### config.mk
export PLATFORM = ihp-sg13g2
export DESIGN_NAME = wave_phase_engine
export DESIGN_NICKNAME = d
export VERILOG_FILES = /design/src/rtl/wave_phase_engine.sv
export SDC_FILE = /design/constraint.sdc
export NUM_CORES = 1
export LEC_CHECK = 0
export ABC_CLOCK_PERIOD_IN_PS = 2300
export BUFFER_PORTS_ARGS = -buffer_cell sg13g2_buf_2
export CELL_PAD_IN_SITES_DETAIL_PLACEMENT = 0
export CELL_PAD_IN_SITES_GLOBAL_PLACEMENT = 1
export CORE_UTILIZATION = 48
export DETAILED_ROUTE_END_ITERATION = 8
export PLACE_DENSITY = 0.89
export SYNTH_ARGS = -nofsm -noshare
export SYNTH_HDL_FRONTEND = slang
export SYNTH_SLANG_ARGS = --single-unit
### constraint.sdc
create_clock -name clk -period 2.3 [get_ports clk]
set_input_delay 0.23 -clock clk [delete_from_list [all_inputs] [get_ports clk]]
set_output_delay 0.23 -clock clk [all_outputs]
set_load 0.005 [all_outputs]
### src/rtl/wave_phase_engine.sv
// Animated sine-wave engine: per-channel phase accumulators advanced on frame_tick, plus a 2-stage pixel hit test.
// Optional mirrored second wave (double-sine band) enabled by `define WAVE_PHASE_ENGINE_MIRROR_EN.
module wave_phase_engine #(
  parameter int CHANNELS = 2,
  parameter int LUT_LOG2 = 4,
  parameter int PHASE_W  = 10,
  parameter int X_SHIFT  = 3,
  parameter int THICK    = 3,
  localparam int CW      = (CHANNELS > 1) ? $clog2(CHANNELS) : 1
) (
  input  logic               clk,
  input  logic               rst,
  input  logic               frame_tick,
  input  logic               cfg_we,
  input  logic [CW-1:0]      cfg_ch,
  input  logic [PHASE_W-1:0] cfg_step,
  input  logic               cfg_dir,
  input  logic               cfg_pause,
  input  logic               cfg_clr,
  input  logic [9:0]         cfg_base_y,
  input  logic               pix_valid,
  input  logic [9:0]         pix_x,
  input  logic [9:0]         pix_y,
  input  logic [CW-1:0]      pix_ch,
  output logic               out_valid,
  output logic               draw,
  output logic [7:0]         sample
);

  localparam int D = 1 << LUT_LOG2;

  // floor(128 + 127*sin(2*pi*i/D)) in Q30 fixed point; quadrant folding keeps the exact points exact.
  function automatic logic [7:0] lut_entry(input int i);
    longint x;
    longint term;
    longint sum;
    longint mag;
    int     quad;
    int     rem;
    int     ang;
    quad = (4 * i) / D;
    rem  = (4 * i) % D;
    ang  = quad[0] ? (D - rem) : rem;
    if (ang == 0) begin
      sum = 64'sd0;
    end else if (ang == D) begin
      sum = 64'sd1 <<< 30;
    end else begin
      x    = (64'sd3373259426 * longint'(ang)) / longint'(2 * D);
      term = x;
      sum  = x;
      for (int k = 1; k <= 8; k++) begin
        term = -((((term * x) >>> 30) * x) >>> 30) / longint'(2 * k * (2 * k + 1));
        sum  = sum + term;
      end
    end
    mag = 64'sd127 * sum;
    if (quad < 2) begin
      lut_entry = 8'(64'sd128 + (mag >>> 30));
    end else begin
      lut_entry = 8'(64'sd128 - ((mag + (64'sd1 <<< 30) - 64'sd1) >>> 30));
    end
  endfunction

  logic [7:0] lut_s [D];
  for (genvar g = 0; g < D; g++) begin : g_lut
    localparam logic [7:0] ENTRY = lut_entry(g);
    assign lut_s[g] = ENTRY;
  end

  logic [PHASE_W-1:0] phase_r     [CHANNELS];
  logic [PHASE_W-1:0] step_r      [CHANNELS];
  logic [9:0]         base_y_r    [CHANNELS];
  logic [PHASE_W-1:0] phase_nxt_s [CHANNELS];
  logic [CHANNELS-1:0] dir_r;
  logic [CHANNELS-1:0] pause_r;
  logic               cfg_hit_s;

  // Next phase: a clear wins; otherwise the tick uses the settings held before any same-cycle write.
  always_comb begin
    cfg_hit_s = cfg_we && (32'(cfg_ch) < CHANNELS);
    for (int c = 0; c < CHANNELS; c++) begin
      if (cfg_hit_s && cfg_clr && (cfg_ch == CW'(c))) begin
        phase_nxt_s[c] = {PHASE_W{1'b0}};
      end else if (frame_tick && !pause_r[c]) begin
        phase_nxt_s[c] = dir_r[c] ? (phase_r[c] - step_r[c]) : (phase_r[c] + step_r[c]);
      end else begin
        phase_nxt_s[c] = phase_r[c];
      end
    end
  end

  // Channel state registers.
  always_ff @(posedge clk) begin
    if (rst) begin
      for (int c = 0; c < CHANNELS; c++) begin
        phase_r[c]  <= {PHASE_W{1'b0}};
        step_r[c]   <= {PHASE_W{1'b0}};
        base_y_r[c] <= 10'd0;
      end
      dir_r   <= {CHANNELS{1'b0}};
      pause_r <= {CHANNELS{1'b0}};
    end else begin
      for (int c = 0; c < CHANNELS; c++) begin
        phase_r[c] <= phase_nxt_s[c];
        if (cfg_hit_s && (cfg_ch == CW'(c))) begin
          step_r[c]   <= cfg_step;
          dir_r[c]    <= cfg_dir;
          pause_r[c]  <= cfg_pause;
          base_y_r[c] <= cfg_base_y;
        end
      end
    end
  end

  logic                ch_ok_s;
  logic [CW-1:0]       sel_ch_s;
  logic [9:0]          xs_s;
  logic [LUT_LOG2-1:0] idx_s;

  // Stage-0 table index from the column and the channel's current (pre-tick) phase.
  always_comb begin
    ch_ok_s = 32'(pix_ch) < CHANNELS;
    if (ch_ok_s) begin
      sel_ch_s = pix_ch;
    end else begin
      sel_ch_s = {CW{1'b0}};
    end
    xs_s  = pix_x >> X_SHIFT;
    idx_s = LUT_LOG2'(xs_s) + phase_r[sel_ch_s][PHASE_W-1 -: LUT_LOG2];
  end

  logic       v1_r;
  logic       ok1_r;
  logic [7:0] samp1_r;
  logic [9:0] y1_r;
  logic [9:0] base1_r;

  // Stage 1: capture the looked-up value, row and band origin.
  always_ff @(posedge clk) begin
    if (rst) begin
      v1_r    <= 1'b0;
      ok1_r   <= 1'b0;
      samp1_r <= 8'd0;
      y1_r    <= 10'd0;
      base1_r <= 10'd0;
    end else begin
      v1_r <= pix_valid;
      if (pix_valid) begin
        ok1_r   <= ch_ok_s;
        samp1_r <= lut_s[idx_s];
        y1_r    <= pix_y;
        base1_r <= base_y_r[sel_ch_s];
      end
    end
  end

  logic [7:0]  inv_s;
  logic [10:0] y11_s;
  logic [10:0] y_wave_s;
  logic        hit_s;
`ifdef WAVE_PHASE_ENGINE_MIRROR_EN
  logic [10:0] y_mir_s;
`endif

  // Band test in 11 bits so a band running past row 1023 cannot wrap back to the top.
  always_comb begin
    inv_s    = ~samp1_r;
    y11_s    = {1'b0, y1_r};
    y_wave_s = {1'b0, base1_r} + {5'd0, inv_s[7:2]};
    hit_s    = (y11_s >= y_wave_s) && (y11_s < (y_wave_s + 11'(THICK)));
`ifdef WAVE_PHASE_ENGINE_MIRROR_EN
    y_mir_s  = {1'b0, base1_r} + {5'd0, samp1_r[7:2]};
    hit_s    = hit_s || ((y11_s >= y_mir_s) && (y11_s < (y_mir_s + 11'(THICK))));
`endif
  end

  logic       out_valid_r;
  logic       draw_r;
  logic [7:0] sample_r;

  // Stage 2: result registers; data holds while no result is presented.
  always_ff @(posedge clk) begin
    if (rst) begin
      out_valid_r <= 1'b0;
      draw_r      <= 1'b0;
      sample_r    <= 8'd0;
    end else begin
      out_valid_r <= v1_r;
      if (v1_r) begin
        draw_r   <= ok1_r && hit_s;
        sample_r <= samp1_r;
      end
    end
  end

  assign out_valid = out_valid_r;
  assign draw      = draw_r;
  assign sample    = sample_r;

endmodule
After elaboration in Yosys (flattened, before gate mapping):

Memories as Yosys holds them, arrays and structs flattened. A register that Yosys moved wholly into a read port is not among the register bits.
Cells that the tools add are included.

* register bits after elaboration: 26
* RAM bits: 60
* ROM bits: 128
* input port bits: 50
* output and inout port bits: 10
* word-level logic and storage cells: 64
* memories kept: 4

Memory list
* (no name shown): depth 16, width 8, rd ports 1, clocked after memory_dff 1, wr ports 0, line 151 `samp1_r <= lut_s[idx_s];`
* base_y_r: depth 2, width 10, rd ports 1, clocked after memory_dff 1, wr ports 2, line 73 `logic [9:0] base_y_r [CHANNELS];`
* phase_r: depth 2, width 10, rd ports 3, clocked after memory_dff 0, wr ports 2, line 71 `logic [PHASE_W-1:0] phase_r [CHANNELS];`
* step_r: depth 2, width 10, rd ports 2, clocked after memory_dff 0, wr ports 2, line 72 `logic [PHASE_W-1:0] step_r [CHANNELS];`

* add/sub/neg operators: 7
* magnitude comparators: 2
* mux-type cells: 21
* bitwise gates (word level): 9
* reductions and logical operators: 11

Operators by type and width (count)
* $mux W10: 12
* $add A10 B10 Y10: 2
* $sub A10 B10 Y10: 2
* $add A10 B6 Y11: 1
* $add A11 B2 Y11 const B: 1
* $ge A10 B11 Y1: 1
* $lt A10 B11 Y1: 1
* $logic_and A1 B1 Y1: 9
* $mux W1: 9
* $not A8 Y8: 1
* $or A1 B1 Y1: 6
* $not A4 Y5: 1
* $add A4 B4 Y4: 1
* $logic_not A1 Y1: 2
* $not A1 Y1: 1

Longest topological paths before layout:

Gate-level depths: netlist (run 1).

* depth after elaboration: 6
* depth in mapped cells: 16
* depth with buffers taken out: 12

Worst setup path before layout (run 1):

OpenSTA, ideal clock, no wires.

* kind: reg-to-reg
* start point: reg base1_r[1] (read register of base_y_r)
* end point: reg draw_r, in the netlist draw
* library setup time: 0.138 ns
* arrival: 1.883 ns
* data required time: 2.162 ns
* slack: 0.279 ns
* stages on the path, launching flop included: 17
* path buffers: 4
* clock period less this slack: 2.021 ns
* path through: dfrbpq_1 -> buf_16 -> nand2b_2 -> a221oi_1 -> buf_4 -> a21oi_1 -> a21o_1 -> and3_1 -> buf_2 -> or2_1 -> buf_2 -> or2_1 -> or4_1 -> a21o_1 -> o21ai_1 -> nand3_1 -> a221oi_1

* cells in the longest elaborated chain, start to end: 5
* elaborated cells between the ends (all ways): 6
* classes of those cells: add/sub: 2; order compare: 2; reduce/logical: 2

Ends and longest elaborated chain
* from (decl): line 137 `logic [9:0] base1_r;`
* $add A10 B6 Y11 (*): line 170 `y_wave_s = {1'b0, base1_r} + {5'd0, inv_s[7:2]};`
* $add A11 B2 Y11: line 171 `hit_s = (y11_s >= y_wave_s) && (y11_s < (y_wave_s + 11'(THICK)));`
* $lt A10 B11 Y1: line 171
* $logic_and A1 B1 Y1 (*): line 171
* $logic_and A1 B1 Y1 (*): line 191 `draw_r <= ok1_r && hit_s;`
* to (signal assigned): line 191
* to (decl): line 179 `logic draw_r;`

Mark *: on every way between the ends. The rest lies on a longest branch, timed or not.
A chain may end at the register's enable or synchronous reset.

Worst setup path after layout (run 1):

* start point: reg samp1_r[2]
* end point: reg draw_r, in the netlist draw

* cells in the longest elaborated chain, start to end: 6
* elaborated cells between the ends (all ways): 7
* classes of those cells: add/sub: 2; order compare: 2; bitwise: 1; reduce/logical: 2

Ends and longest elaborated chain
* from (decl): line 135 `logic [7:0] samp1_r;`
* $not A8 Y8 (*): line 168 `inv_s = ~samp1_r;`
* $add A10 B6 Y11 (*): line 170
* $add A11 B2 Y11: line 171
* $lt A10 B11 Y1: line 171
* $logic_and A1 B1 Y1 (*): line 171
* $logic_and A1 B1 Y1 (*): line 191

Marks and branches as above.

==> Flow_metrics.wiki, run 1 <==
{| class="wikitable"
! Metric !! Value
|-
| Leakage power || 742 nW
|-
| Synth warn || 1
|-
| Number of nets in the layout || 1154
|-
| Portion of total power attributed to the clock network || 27.6%
|-
| CP Data Required Time || 2.46 ns
|-
| Share of total power in combinational logic || 23.8%
|-
| Design internal power || 4.33 mW
|-
| Synth Area per Inst || 13.9 um2
|-
| Number of stages on the worst hold path || 3
|-
| Via density || 5.54
|-
| Max-cap violation count || 0
|-
| Overall track demand over capacity in global routing || 7.50%
|-
| Most frequently used flop master after synthesis || sg13g2_dfrbpq_1
|-
| Number of tap cells inserted || 0
|-
| FF-to-FF End || draw
|-
| Logic depth of the worst register-to-register path || 13
|-
| Routed via count || 6152
|-
| Time the final worst path needs with I/O delays and setup || 2.14 ns
|-
| Pin count of the biggest net entering global routing || 17
|-
| Die height || 198 um
|-
| Class of the tightest hold or removal check || in2reg
|-
| Io pins || 60
|-
| Clock sink total || 104
|-
| Switching share of power || 24.5%
|-
| Effective utilization at floorplan || 49.4%
|-
| Clock buffers created by TritonCTS || 17
|-
| Die Width || 198 um
|-
| Distinct cell type count after synthesis || 36
|-
| Pins over their fanout limit || 1
|-
| Floorplan core area || 25800 um2
|-
| Post-synth design cell area || 12700 um2
|-
| Proportion of layout cells with a drive suffix above 1 || 8.29%
|-
| Antenna violations before repair || 0
|-
| Slowest stage delay, CP || 0.20 ns
|-
| Post-route DRC violation count || 0
|-
| Fraction of power consumed by sequential logic || 48.6%
|-
| Crit share post-route || 93.1%
|-
| Slowest CP cell || sg13g2_or3_1
|-
| Cell Chain, Critical Path || buf_4, nor2b_1, nor3_1, or3_1, and3_1, a21o_1, nor4_2, nand4_1, a221oi_1, nand4_1, a22oi_1, o21ai_1, a221oi_1
|-
| Weighted congestion reported at the end of routability-driven placement || 0.533
|-
| H-tree depth || 4
|-
| Number of buffers between clock root and the deepest sink || 2
|-
| Final setup violating endpoints || 0
|-
| Crit. End Element || flip-flop
|-
| CTS Root Buffer Type || sg13g2_buf_8
|-
| Routed wire length per instance || 19.5 um
|-
| Area enclosed by the die boundary || 39100 um2
|-
| Area growth, synth to finish || 15.5%
|-
| Worst-Skew Late Latency || 0.30 ns
|-
| Slew headroom || 85.0%
|-
| Worst-path fanout max || 8
|-
| Wire length of the first global-routing pass || 35400 um
|-
| Category of the worst setup path launch point || flip-flop
|-
| Final-report hold violation count || 0
|-
| Hold_sp || pix_y[6]
|-
| Total congestion overflow after global routing || 0
|-
| Violated checks || fanout limit
|-
| Drt first pass iters || 5
|-
| Pwr/cell area || 390 nW/um2
|-
| Family with the most delay on the worst path || simple AND/OR/NAND/NOR gates
|-
| Drt total wl || 21600 um
|-
| Number of max-slew violations in the final report || 0
|-
| Hold_buf cts || 0
|-
| Post-synthesis cell count || 919
|-
| Worst r2r src || samp1_r[2]
|-
| Fraction of the yosys area taken by sequential cells || 40.0%
|-
| Half-perimeter wire length of the detailed placement result || 16800 um
|-
| Post-synthesis register bit count || 104
|-
| Maximum vdd drop || 0.00738 V
|-
| Terminating pin of the worst hold path || y1_r[6]
|-
| Setup Total Neg Slack || 0 ns
|-
| Fin Clk Skew || 0.00690 ns
|-
| Initial detailed-routing violation count || 389
|-
| Number of buffers and inverters on the critical path || 1
|-
| Via count of the first global-routing pass || 6096
|-
| CTS tree || built
|-
| Actual slew at the worst max-slew pin || 0.377 ns
|-
| Filler Cell Count || 1518
|-
| Count of buffers from port buffering || 53
|-
| Slack of the worst reg-to-reg path || 0.16 ns
|-
| Overall power of the completed layout || 5.73 mW
|-
| Number of antenna-violating nets in the routed design || 0
|-
| Net Switching || 1.40 mW
|-
| CTS clock-pin slew for the worst setup and hold paths || 0.03 ns
|-
| Number of diodes added for antenna fixing || 0
|-
| Data arrival time at the worst-slack endpoint || 2.30 ns
|-
| Crit Path Class || reg2reg
|-
| Row count || 42
|-
| Result of the run || complete, but fails checks
|-
| Maximum achievable frequency || 0.467 GHz
|}
kinds of logic after synthesis:
| kind of cell | synth area share, % |
|---|---|
| buffers and inverters | 6.49 |
| other | 0.0570 |
| and+or+nand+nor | 29.2 |
| xor gates and xnor gates | 8.10 |
| DFF | 40.0 |
| AOI/OAI and AO/OA | 15.2 |
| muxes | 0.998 |
area by class of cell:
type / count / area (um2) / area share [%]
Sequential cell: 104 / 5100 / 34.7
Inverter: 28 / 154 / 1.05
Tie cell: 104 / 755 / 5.13
Clock buffer: 17 / 749 / 5.09
Clock inverter: 8 / 43.5 / 0.296
Multi-Input combinational cell: 715 / 6810 / 46.3
Timing Repair Buffer: 134 / 1090 / 7.44
per-stage QoR:
step                      instance area (um2)  cells  util, %  worst slack, ns  hold slack (ns)
after floorplan                         13500   1022        -            0.279            0.275
after global placement                  13700   1065     53.3            0.163            0.286
after detailed placement                13700   1065     53.3            0.122            0.290
after CTS                               14500   1090     56.4           0.0886           0.0807
after global routing                    14700   1110     57.1          -0.0644           0.0824
final                                   14700   1110     57.1            0.159            0.107
registers in the layout (all words and copies together) (netlist names):
signal and count:
draw 1, base_y_r 20, out_valid 1, y1_r 10, phase_r 20, sample 8
v1_r 1, pause_r 2, ok1_r 1, step_r 20, dir_r 2, base1_r 10
samp1_r 8
what timing repair did:
action,4_1_cts,5_1_grt
gates resized for setup,0,9
setup buffers,0,20
setup endpoints to repair,0,2
cell usage in the layout (no fill, tap or decap), types with 3 or more instances in the layout:
| master | netlist | routed |
|---|---|---|
| sg13g2_a221oi_1 | 15 | 15 |
| sg13g2_buf_16 | 2 | 16 |
| sg13g2_a21o_1 | 11 | 11 |
| sg13g2_nand4_1 | 13 | 13 |
| sg13g2_nand3_1 | 32 | 32 |
| sg13g2_and4_1 | 3 | 3 |
| sg13g2_a21oi_1 | 109 | 109 |
| sg13g2_a22oi_1 | 13 | 13 |
| sg13g2_xnor2_1 | 57 | 57 |
| sg13g2_dfrbpq_2 | 0 | 4 |
| sg13g2_inv_1 | 27 | 35 |
| sg13g2_nand2b_1 | 50 | 50 |
| sg13g2_mux2_1 | 7 | 7 |
| sg13g2_dfrbpq_1 | 104 | 100 |
| sg13g2_or3_1 | 6 | 6 |
| sg13g2_nor3_1 | 17 | 16 |
| sg13g2_xor2_1 | 14 | 14 |
| sg13g2_and2_1 | 12 | 12 |
| sg13g2_nor2_1 | 92 | 92 |
| sg13g2_tiehi | 1 | 104 |
| sg13g2_buf_2 | 6 | 59 |
| sg13g2_nor2b_2 | 3 | 3 |
| sg13g2_buf_1 | 56 | 73 |
| sg13g2_nor4_1 | 6 | 6 |
| sg13g2_and3_1 | 6 | 6 |
| sg13g2_o21ai_1 | 49 | 49 |
| sg13g2_nand2_1 | 162 | 162 |
| sg13g2_or2_1 | 13 | 13 |
| sg13g2_nor2b_1 | 12 | 12 |
| sg13g2_nand3b_1 | 6 | 6 |
worst max path at each step:
stage | startpoint | endpoint | cells after the start
finish | samp1_r[2] | draw | 13
global route | base1_r[1] | draw | 14
CTS | base1_r[1] | draw | 14
detailed placement | base1_r[1] | draw | 14
global placement | base1_r[1] | draw | 14
floorplan | base1_r[1] | draw | 16
per-layer routing:
layer | global-route usage, % | part of all wire (%) | vias up | wire length, um
Metal1 | - | - | 3424 | -
Metal2 | 19.7 | 57 | 2627 | 12400
Metal3 | 11.2 | 40 | 99 | 8680
Metal4 | 0 | 2.7 | 2 | 587
Metal5 | 0 | 0.032 | - | 7
power by group through the flow:
stage               clock network [mW]  logic, mW  registers [mW]
CTS                               1.62       1.29            2.79
global placement                     0       1.27            2.81
detailed placement                   0       1.28            2.81
finish                            1.58       1.36            2.79
floorplan                            0       1.13            2.75
global route                      1.69       1.54            2.81
synth_stat cells (3+ instances only):
library cell | count | area, um2
sg13g2_and2_1 | 12 | 109
sg13g2_xnor2_1 | 57 | 827
sg13g2_xor2_1 | 14 | 203
sg13g2_dfrbpq_1 | 104 | 5090
sg13g2_and3_1 | 6 | 76.2
sg13g2_nand3b_1 | 6 | 76.2
sg13g2_a22oi_1 | 13 | 141
sg13g2_mux2_1 | 7 | 127
sg13g2_or3_1 | 6 | 76.2
sg13g2_and4_1 | 3 | 43.5
sg13g2_nand2_1 | 162 | 1180
sg13g2_a21oi_1 | 109 | 989
sg13g2_inv_1 | 27 | 147
sg13g2_buf_2 | 6 | 54.4
sg13g2_nand4_1 | 13 | 142
sg13g2_or2_1 | 13 | 118
sg13g2_nor2_1 | 92 | 668
sg13g2_o21ai_1 | 49 | 445
sg13g2_nor2b_1 | 12 | 109
sg13g2_a21o_1 | 11 | 140
sg13g2_nand2b_1 | 50 | 454
sg13g2_buf_4 | 5 | 72.6
sg13g2_nand3_1 | 32 | 290
sg13g2_a221oi_1 | 15 | 218
sg13g2_nor4_1 | 6 | 65.3
sg13g2_buf_1 | 56 | 406
sg13g2_nor3_1 | 17 | 154
sg13g2_nor2b_2 | 3 | 38.1
worst register-to-register path: stages (launching register included):
cell,delay (ns)
sg13g2_dfrbpq_1,0.19
sg13g2_buf_4,0.12
sg13g2_nor2b_1,0.17
sg13g2_nor3_1,0.11
sg13g2_or3_1,0.20
sg13g2_and3_1,0.10
sg13g2_a21o_1,0.11
sg13g2_nor4_2,0.19
sg13g2_nand4_1,0.18
sg13g2_a221oi_1,0.18
sg13g2_nand4_1,0.17
sg13g2_a22oi_1,0.12
sg13g2_o21ai_1,0.08
sg13g2_a221oi_1,0.09
Power figures use the tool's default switching activity.
==> run 2, diff against run 1 <==
--- a/config.mk
+++ b/config.mk
@@ -6,12 +6,12 @@
 export NUM_CORES = 1
 export LEC_CHECK = 0
 export ABC_CLOCK_PERIOD_IN_PS = 2300
-export BUFFER_PORTS_ARGS = -buffer_cell sg13g2_buf_2
 export CELL_PAD_IN_SITES_DETAIL_PLACEMENT = 0
 export CELL_PAD_IN_SITES_GLOBAL_PLACEMENT = 1
-export CORE_UTILIZATION = 48
+export CORE_UTILIZATION = 50
 export DETAILED_ROUTE_END_ITERATION = 8
-export PLACE_DENSITY = 0.89
+export DONT_BUFFER_PORTS = 1
+export PLACE_DENSITY = 0.88
 export SYNTH_ARGS = -nofsm -noshare
 export SYNTH_HDL_FRONTEND = slang
 export SYNTH_SLANG_ARGS = --single-unit
==> Flow_metrics.wiki, run 2 (synthesized netlist as in run 1, its figures left out) <==
{| class="wikitable"
! Metric !! Value
|-
| Initial detailed-routing violation count || 380 (-2.3%)
|-
| Number of nets in the layout || 1083 (-6.2%)
|-
| H-tree depth || 4 (unchanged)
|-
| Maximum achievable frequency || 0.465 GHz (-0.48%)
|-
| Violated checks || hold timing, fanout limit
|-
| CTS tree || built
|-
| Half-perimeter wire length of the detailed placement result || 15900 um (-5.8%)
|-
| Actual slew at the worst max-slew pin || 0.303 ns (-0.0742 ns)
|-
| Die height || 195 um (-1.7%)
|-
| Drt total wl || 21500 um (-0.54%)
|-
| Crit share post-route || 93.5% (+0.45 points)
|-
| CP Data Required Time || 2.46 ns (about the same)
|-
| Time the final worst path needs with I/O delays and setup || 2.15 ns (+0.0102 ns)
|-
| Metal4 routed WL || 452 um (-23%)
|-
| Number of buffers between clock root and the deepest sink || 2 (unchanged)
|-
| Number of stages on the worst hold path || 1 (-2)
|-
| Count of buffers from port buffering || 0 (-100%)
|-
| Pwr/cell area || 401 nW/um2 (+2.9%)
|-
| CTS clock-pin slew for the worst setup and hold paths || 0.03 ns (about the same)
|-
| Max-cap violation count || 0 (unchanged)
|-
| Overall track demand over capacity in global routing || 7.64% (+0.14 points)
|-
| Number of max-slew violations in the final report || 0 (unchanged)
|-
| Placement-stage worst setup slack || 0.0975 ns (-0.0244 ns)
|-
| Total congestion overflow after global routing || 0 (unchanged)
|-
| Crit Path Class || reg2reg
|-
| Most common cell after layout, fill and taps aside || sg13g2_nand2_1
|-
| Slew headroom || 87.9% (+3.0 points)
|-
| Via density || 5.74 (+3.6%)
|-
| Category of the worst setup path launch point || flip-flop
|-
| Io pins || 60 (unchanged)
|-
| Fin Clk Skew || 0.00403 ns (-0.00287 ns)
|-
| Area enclosed by the die boundary || 37900 um2 (-3.3%)
|-
| Weighted congestion reported at the end of routability-driven placement || 0.535 (+0.39%)
|-
| Routed via count || 5963 (-3.1%)
|-
| Drt first pass iters || 4 (-1)
|-
| Leakage power || 706 nW (-4.9%)
|-
| CTS Root Buffer Type || sg13g2_buf_8
|-
| Number of antenna-violating nets in the routed design || 0 (unchanged)
|-
| Post-route DRC violation count || 0 (unchanged)
|-
| Logic depth of the worst register-to-register path || 14 (+1)
|-
| Final-report hold violation count || 10 (+10)
|-
| Most used cells in the layout excluding fill and tap cells || 162 x sg13g2_nand2_1, 108 x sg13g2_a21oi_1, 104 x sg13g2_tiehi
|-
| Proportion of layout cells with a drive suffix above 1 || 3.85% (-4.4 points)
|-
| Result of the run || complete, but fails checks
|-
| Floorplan core area || 24600 um2 (-4.4%)
|-
| Worst-path fanout max || 8 (unchanged)
|-
| Worst-Skew Late Latency || 0.30 ns (about the same)
|-
| Pin count of the biggest net entering global routing || 87 (+70)
|-
| Area growth, synth to finish || 11.2%
|-
| Effective utilization at floorplan || 51.7% (+2.3 points)
|-
| Antenna violations before repair || 0 (unchanged)
|-
| Pins over their fanout limit || 1 (unchanged)
|-
| Metal2 layer wirelength in the final routing || 12400 um (+0.55%)
|-
| Crit. End Element || flip-flop
|-
| Number of diodes added for antenna fixing || 0 (unchanged)
|-
| Row count || 41 (-2.4%)
|-
| Die Width || 195 um (-1.7%)
|-
| Clock buffers created by TritonCTS || 17 (unchanged)
|-
| Class of the tightest hold or removal check || in2reg
|-
| Routed wire length per instance || 20.7 um (+6.3%)
|-
| Maximum vdd drop || 0.0169 V (+130%)
|-
| Overall power of the completed layout || 5.68 mW (-0.91%)
|-
| Data arrival time at the worst-slack endpoint || 2.31 ns (about the same)
|-
| Clock sink total || 104 (unchanged)
|-
| Worst hold margin || -0.00281 ns (-0.109 ns)
|-
| Total length of routed Metal3 wires || 8630 um (-0.48%)
|-
| Number of tap cells inserted || 0 (unchanged)
|-
| Final setup violating endpoints || 0 (unchanged)
|-
| Wire length of the first global-routing pass || 35200 um (-0.67%)
|-
| Via count of the first global-routing pass || 5947 (-2.4%)
|-
| Regs by FF count || base_y_r x20, phase_r x20, step_r x20
|-
| Final Worst Setup Slack || 0.149 ns (-0.0102 ns)
|}
run 2: layer usage:
layer	vias to the layer above	share of wire, %	global-route usage (%)
Metal4	0	2.1	0.0116
Metal3	97	40	11.2
Metal2	2590	58	20.4
Metal1	3276	-	-
Metal5	-	0	0
run 2: critical path, stage by stage (launching register included):
cell	delay, ns
sg13g2_dfrbpq_2	0.21
sg13g2_nand2b_2	0.13
sg13g2_a221oi_1	0.15
sg13g2_buf_2	0.15
sg13g2_buf_1	0.10
sg13g2_a21oi_1	0.08
sg13g2_a21o_1	0.14
sg13g2_and3_1	0.16
sg13g2_or2_2	0.20
sg13g2_or2_1	0.13
sg13g2_or4_1	0.16
sg13g2_a21o_1	0.12
sg13g2_o21ai_1	0.04
sg13g2_nand3_1	0.10
sg13g2_a221oi_1	0.15
run 2: report_power, final:
group	switching [mW]	internal, mW
logic	0.716	0.581
clock network	0.542	1.05
registers	0.118	2.67
total	1.38	4.30
run 2: worst paths after layout:
kind	startpoint	end	slack, ns
setup / recovery	base1_r[1]	draw	0.15
setup reg to reg	base1_r[1]	draw	0.15
hold / removal	rst	sample[3]	-0.003
hold reg to reg	pause_r[0]	pause_r[0]	0.29
run 2: area by class of cell:
type	instances	area (um2)
flip-flops and latches	104	5100
multi-input cells	715	6820
repair buffers	63	532
clock inverters	8	43.5
tie cells	104	755
inverters	28	154
clock buffers	17	749
fillers	1431	10500
run 2: metrics by stage:
step | instance area [um2] | std cells | hold WS, ns | utilization (%) | setup TNS [ns]
2_1_floorplan | 13500 | 1022 | 0.275 | - | 0
3_3_place_gp | 13100 | 987 | 0.284 | 53.1 | 0
3_5_place_dp | 13100 | 987 | 0.288 | 53.1 | 0
4_1_cts | 13900 | 1014 | 0.00104 | 56.4 | 0
5_1_grt | 14200 | 1039 | 0.00926 | 57.5 | -0.0350
6_report | 14200 | 1039 | -0.00281 | 57.5 | 0
run 2: what timing repair did:
action,CTS,global route
setup endpoints to repair,0,1
hold buffers,2,2
hold endpoints to repair,2,1
resized for setup,0,16
setup buffers,0,23
==> run 3, diff against run 2 <==
--- a/config.mk
+++ b/config.mk
@@ -5,13 +5,14 @@
 export SDC_FILE = /design/constraint.sdc
 export NUM_CORES = 1
 export LEC_CHECK = 0
+export ABC_AREA = 1
 export ABC_CLOCK_PERIOD_IN_PS = 2300
 export CELL_PAD_IN_SITES_DETAIL_PLACEMENT = 0
 export CELL_PAD_IN_SITES_GLOBAL_PLACEMENT = 1
 export CORE_UTILIZATION = 50
 export DETAILED_ROUTE_END_ITERATION = 8
 export DONT_BUFFER_PORTS = 1
-export PLACE_DENSITY = 0.88
+export PLACE_DENSITY = 0.89
 export SYNTH_ARGS = -nofsm -noshare
 export SYNTH_HDL_FRONTEND = slang
 export SYNTH_SLANG_ARGS = --single-unit
==> Flow_metrics.wiki, run 3 <==
{| class="wikitable"
! Metric !! Value
|-
| Die height || 184 um (-5.5%)
|-
| Routing usage on Metal3 || 11.8% (+0.62 points)
|-
| Drt total wl || 19800 um (-8.2%)
|-
| Category of the worst setup path launch point || flip-flop
|-
| Maximum achievable frequency || 0.508 GHz (+9.3%)
|-
| Worst-Skew Late Latency || 0.30 ns (about the same)
|-
| Antenna violations before repair || 0 (unchanged)
|-
| Synth warn || 1 (unchanged)
|-
| Routed via count || 5169 (-13%)
|-
| Placement-stage worst setup slack || 0.358 ns (+0.261 ns)
|-
| Post-synth design cell area || 11100 um2 (-13%)
|-
| Pin count of the biggest net entering global routing || 24 (-72%)
|-
| Via density || 5.69 (-0.81%)
|-
| CTS resizes || 0 (unchanged)
|-
| Routed wire length per instance || 21.8 um (+5.0%)
|-
| Post-synthesis simple-gate area fraction || 19.1% (-10 points)
|-
| Max-cap violation count || 0 (unchanged)
|-
| Worst r2r src || base1_r[0]
|-
| Wire length of the first global-routing pass || 32000 um (-8.9%)
|-
| Synth Area per Inst || 14.3 um2 (+3.2%)
|-
| Crit share post-route || 85.6% (-7.9 points)
|-
| Final-report hold violation count || 0 (-10)
|-
| Slowest CP cell || sg13g2_dfrbpq_1
|-
| Proportion of layout cells with a drive suffix above 1 || 5.40% (+1.5 points)
|-
| Post-synthesis cell count || 775 (-16%)
|-
| Leakage power || 636 nW (-9.9%)
|-
| Row count || 39 (-4.9%)
|-
| Metal4 GRT Util || 0.200% (+0.19 points)
|-
| Fraction of the yosys area taken by sequential cells || 46.0% (+5.9 points)
|-
| Post-route DRC violation count || 0 (unchanged)
|-
| Setup Total Neg Slack || 0 ns (unchanged)
|-
| FF-to-FF End || draw
|-
| Via count of the first global-routing pass || 5086 (-14%)
|-
| Floorplan core area || 21900 um2 (-11%)
|-
| CTS Root Buffer Type || sg13g2_buf_8
|-
| Cell types with the largest area share after synthesis || sg13g2_dfrbpq_1 46%, sg13g2_o21ai_1 8.8%, sg13g2_nand2_1 7.7%, sg13g2_xnor2_1 6.9%, sg13g2_a21oi_1 6.8%
|-
| CTS tree || built
|-
| Library cell with the largest summed area after synthesis || sg13g2_dfrbpq_1
|-
| Slowest stage delay, CP || 0.21 ns (about the same)
|-
| Area growth, synth to finish || 14.4%
|-
| Unrepaired setup endpoints after global routing || no
|-
| Number of buffers between clock root and the deepest sink || 2 (unchanged)
|-
| Io pins || 60 (unchanged)
|-
| Total congestion overflow after global routing || 0 (unchanged)
|-
| Most common cell after layout, fill and taps aside || sg13g2_nand2_1
|-
| Worst hold margin || 0.0345 ns (+0.0373 ns)
|-
| Fraction of synthesized cell area taken by the top area cell type || 46.0% (+5.9 points)
|-
| Crit Path Class || reg2reg
|-
| Most used cells in the layout excluding fill and tap cells || 118 x sg13g2_nand2_1, 107 x sg13g2_o21ai_1, 104 x sg13g2_dfrbpq_1, 104 x sg13g2_tiehi, 102 x sg13g2_inv_1
|-
| H-tree depth || 4 (unchanged)
|-
| Result of the run || complete, but fails checks
|-
| Largest family of logic cells by synthesized area || simple AND/OR/NAND/NOR gates
|-
| Share of the synthesized netlist area taken by xor and xnor gates || 9.17% (+1.1 points)
|-
| Area enclosed by the die boundary || 33800 um2 (-11%)
|-
| Terminating pin of the worst hold path || dir_r[0]
|-
| Most frequently used flop master after synthesis || sg13g2_dfrbpq_1
|-
| Count of buffers from port buffering || 0 (unchanged)
|-
| Final Worst Setup Slack || 0.331 ns (+0.183 ns)
|-
| Drt first pass iters || 6 (+2)
|-
| Time the final worst path needs with I/O delays and setup || 1.97 ns (-0.183 ns)
|-
| Pins over their fanout limit || 1 (unchanged)
|-
| Number of max-slew violations in the final report || 0 (unchanged)
|-
| Class of the tightest hold or removal check || in2reg
|-
| Leading cell type by number of instances after synthesis || sg13g2_nand2_1
|-
| Number of antenna-violating nets in the routed design || 0 (unchanged)
|-
| Maximum vdd drop || 0.00645 V (-62%)
|-
| Number of cells after detailed placement || 879 (-11%)
|-
| Area fraction in compound gates after synthesis || 18.0% (+2.8 points)
|-
| Die Width || 184 um (-5.5%)
|-
| Hold_sp || cfg_dir
|-
| CP Data Required Time || 2.47 ns (about the same)
|-
| Number of stages on the worst hold path || 2 (+1)
|-
| Regs by FF count || base_y_r x20, phase_r x20, step_r x20
|-
| Half-perimeter wire length of the detailed placement result || 15800 um (-0.60%)
|-
| Post-synthesis register bit count || 104 (unchanged)
|-
| Layout Cell Area excl Fill || 12700 um2 (-10%)
|-
| Crit. End Element || flip-flop
|-
| Pwr/cell area || 425 nW/um2 (+6.0%)
|-
| GR Util Metal2 || 22.2% (+1.8 points)
|-
| Slack of the worst reg-to-reg path || 0.33 ns (+0.18 ns)
|-
| Distinct cell type count after synthesis || 30 (-17%)
|-
| Clock sink total || 104 (unchanged)
|-
| Number of diodes added for antenna fixing || 0 (unchanged)
|-
| CTS clock-pin slew for the worst setup and hold paths || 0.03 ns (about the same)
|-
| Clock buffers created by TritonCTS || 17 (unchanged)
|-
| Overall track demand over capacity in global routing || 8.25% (+0.61 points)
|-
| Worst-path fanout max || 4 (-4)
|-
| Cell Area, Placed || 11800 um2 (-9.5%)
|-
| Most frequent cells after synthesis || 118 x sg13g2_nand2_1, 107 x sg13g2_o21ai_1, 104 x sg13g2_dfrbpq_1
|-
| Data arrival time at the worst-slack endpoint || 2.14 ns (-0.17 ns)
|-
| Slew headroom || 85.0% (-2.9 points)
|-
| Weighted congestion reported at the end of routability-driven placement || 0.534 (-0.13%)
|-
| Actual slew at the worst max-slew pin || 0.376 ns (+0.0727 ns)
|-
| Family with the most delay on the worst path || simple AND/OR/NAND/NOR gates
|-
| Violated checks || fanout limit
|-
| Count of non-filler cells in the finished layout || 908 (-13%)
|-
| Fin Clk Skew || 0.00406 ns (+0.0000329 ns)
|-
| Initial detailed-routing violation count || 307 (-19%)
|-
| Number of tap cells inserted || 0 (unchanged)
|-
| Effective utilization at floorplan || 50.7% (-1.0 points)
|-
| Logic depth of the worst register-to-register path || 18 (+4)
|-
| Number of buffers and inverters on the critical path || 1 (-1)
|-
| Cell Chain, Critical Path || inv_2, nor2_1, a21oi_2, xnor2_1, nand2_2, nand2b_2, nand2b_2, nor2_2, nand3_1, nand2_1, nand2_1, nand2_1, nand3_1, nand2_1, nand2_2, nand2_2, nand2_2, a21oi_2
|-
| GRT busiest layer || Metal2
|-
| Number of nets in the layout || 952 (-12%)
|-
| Proportion of synthesized area in mux cells || 0.164% (-0.83 points)
|-
| Final setup violating endpoints || 0 (unchanged)
|}
-- run 3: routing by layer --
| layer | vias up | wire [um] |
|---|---|---|
| Metal5 | - | 3 |
| Metal4 | 2 | 835 |
| Metal3 | 154 | 7860 |
| Metal2 | 2217 | 11100 |
| Metal1 | 2796 | - |
-- run 3: worst max-delay path by stage --
| stage | start | end | slack [ns] | cells past startpoint |
|---|---|---|---|---|
| 2_1_floorplan | base1_r[0] | draw | 0.62 | 18 |
| 3_3_place_gp | base1_r[0] | draw | 0.45 | 18 |
| 3_5_place_dp | base1_r[0] | draw | 0.36 | 18 |
| 4_1_cts | base1_r[0] | draw | 0.33 | 18 |
| 5_1_grt | step_r[0][10] | phase_r[1][9] | 0.1 | 22 |
| 6_report | base1_r[0] | draw | 0.33 | 18 |
-- run 3: cell families (layout without fill, tap and decap cells) --
| family | after synthesis | in the layout |
|---|---|---|
| AO/OA/AOI/OAI | 210 | 210 |
| AND/OR/NAND/NOR | 255 | 255 |
| flip-flops | 104 | 104 |
| XOR/XNOR | 70 | 70 |
| other | 1 | 104 |
| multiplexers | 1 | 1 |
| buffers and inverters | 134 | 164 |
-- run 3: power breakdown --
part	internal (mW)	total, mW	switching [mW]
clock	1.05	1.58	0.527
sequential	2.65	2.74	0.0861
combinational	0.437	1.07	0.636
-- run 3: metrics by stage --
stage               util [%]  power, mW
floorplan                  -       3.62
detailed placement      54.1       3.81
global placement        54.1       3.75
CTS                     57.9       5.42
finish                  58.0       5.39
global route            58.0       5.64
-- run 3: cell type report --
type / count / area, um2
Timing Repair Buffer: 38 / 303
Clock inverter: 8 / 43.5
Inverter: 101 / 584
Sequential cell: 104 / 5090
Clock buffer: 17 / 749
Fill cell: 1187 / 9190
Multi-Input combinational cell: 536 / 5150
Tie cell: 104 / 755
-- run 3: repair_timing --
item                                   in CTS  in global routing
setup buffers                               0                  0
setup endpoints to repair                   0                  0
hold buffers                                3                  0
endpoints found under the hold margin       8                  0
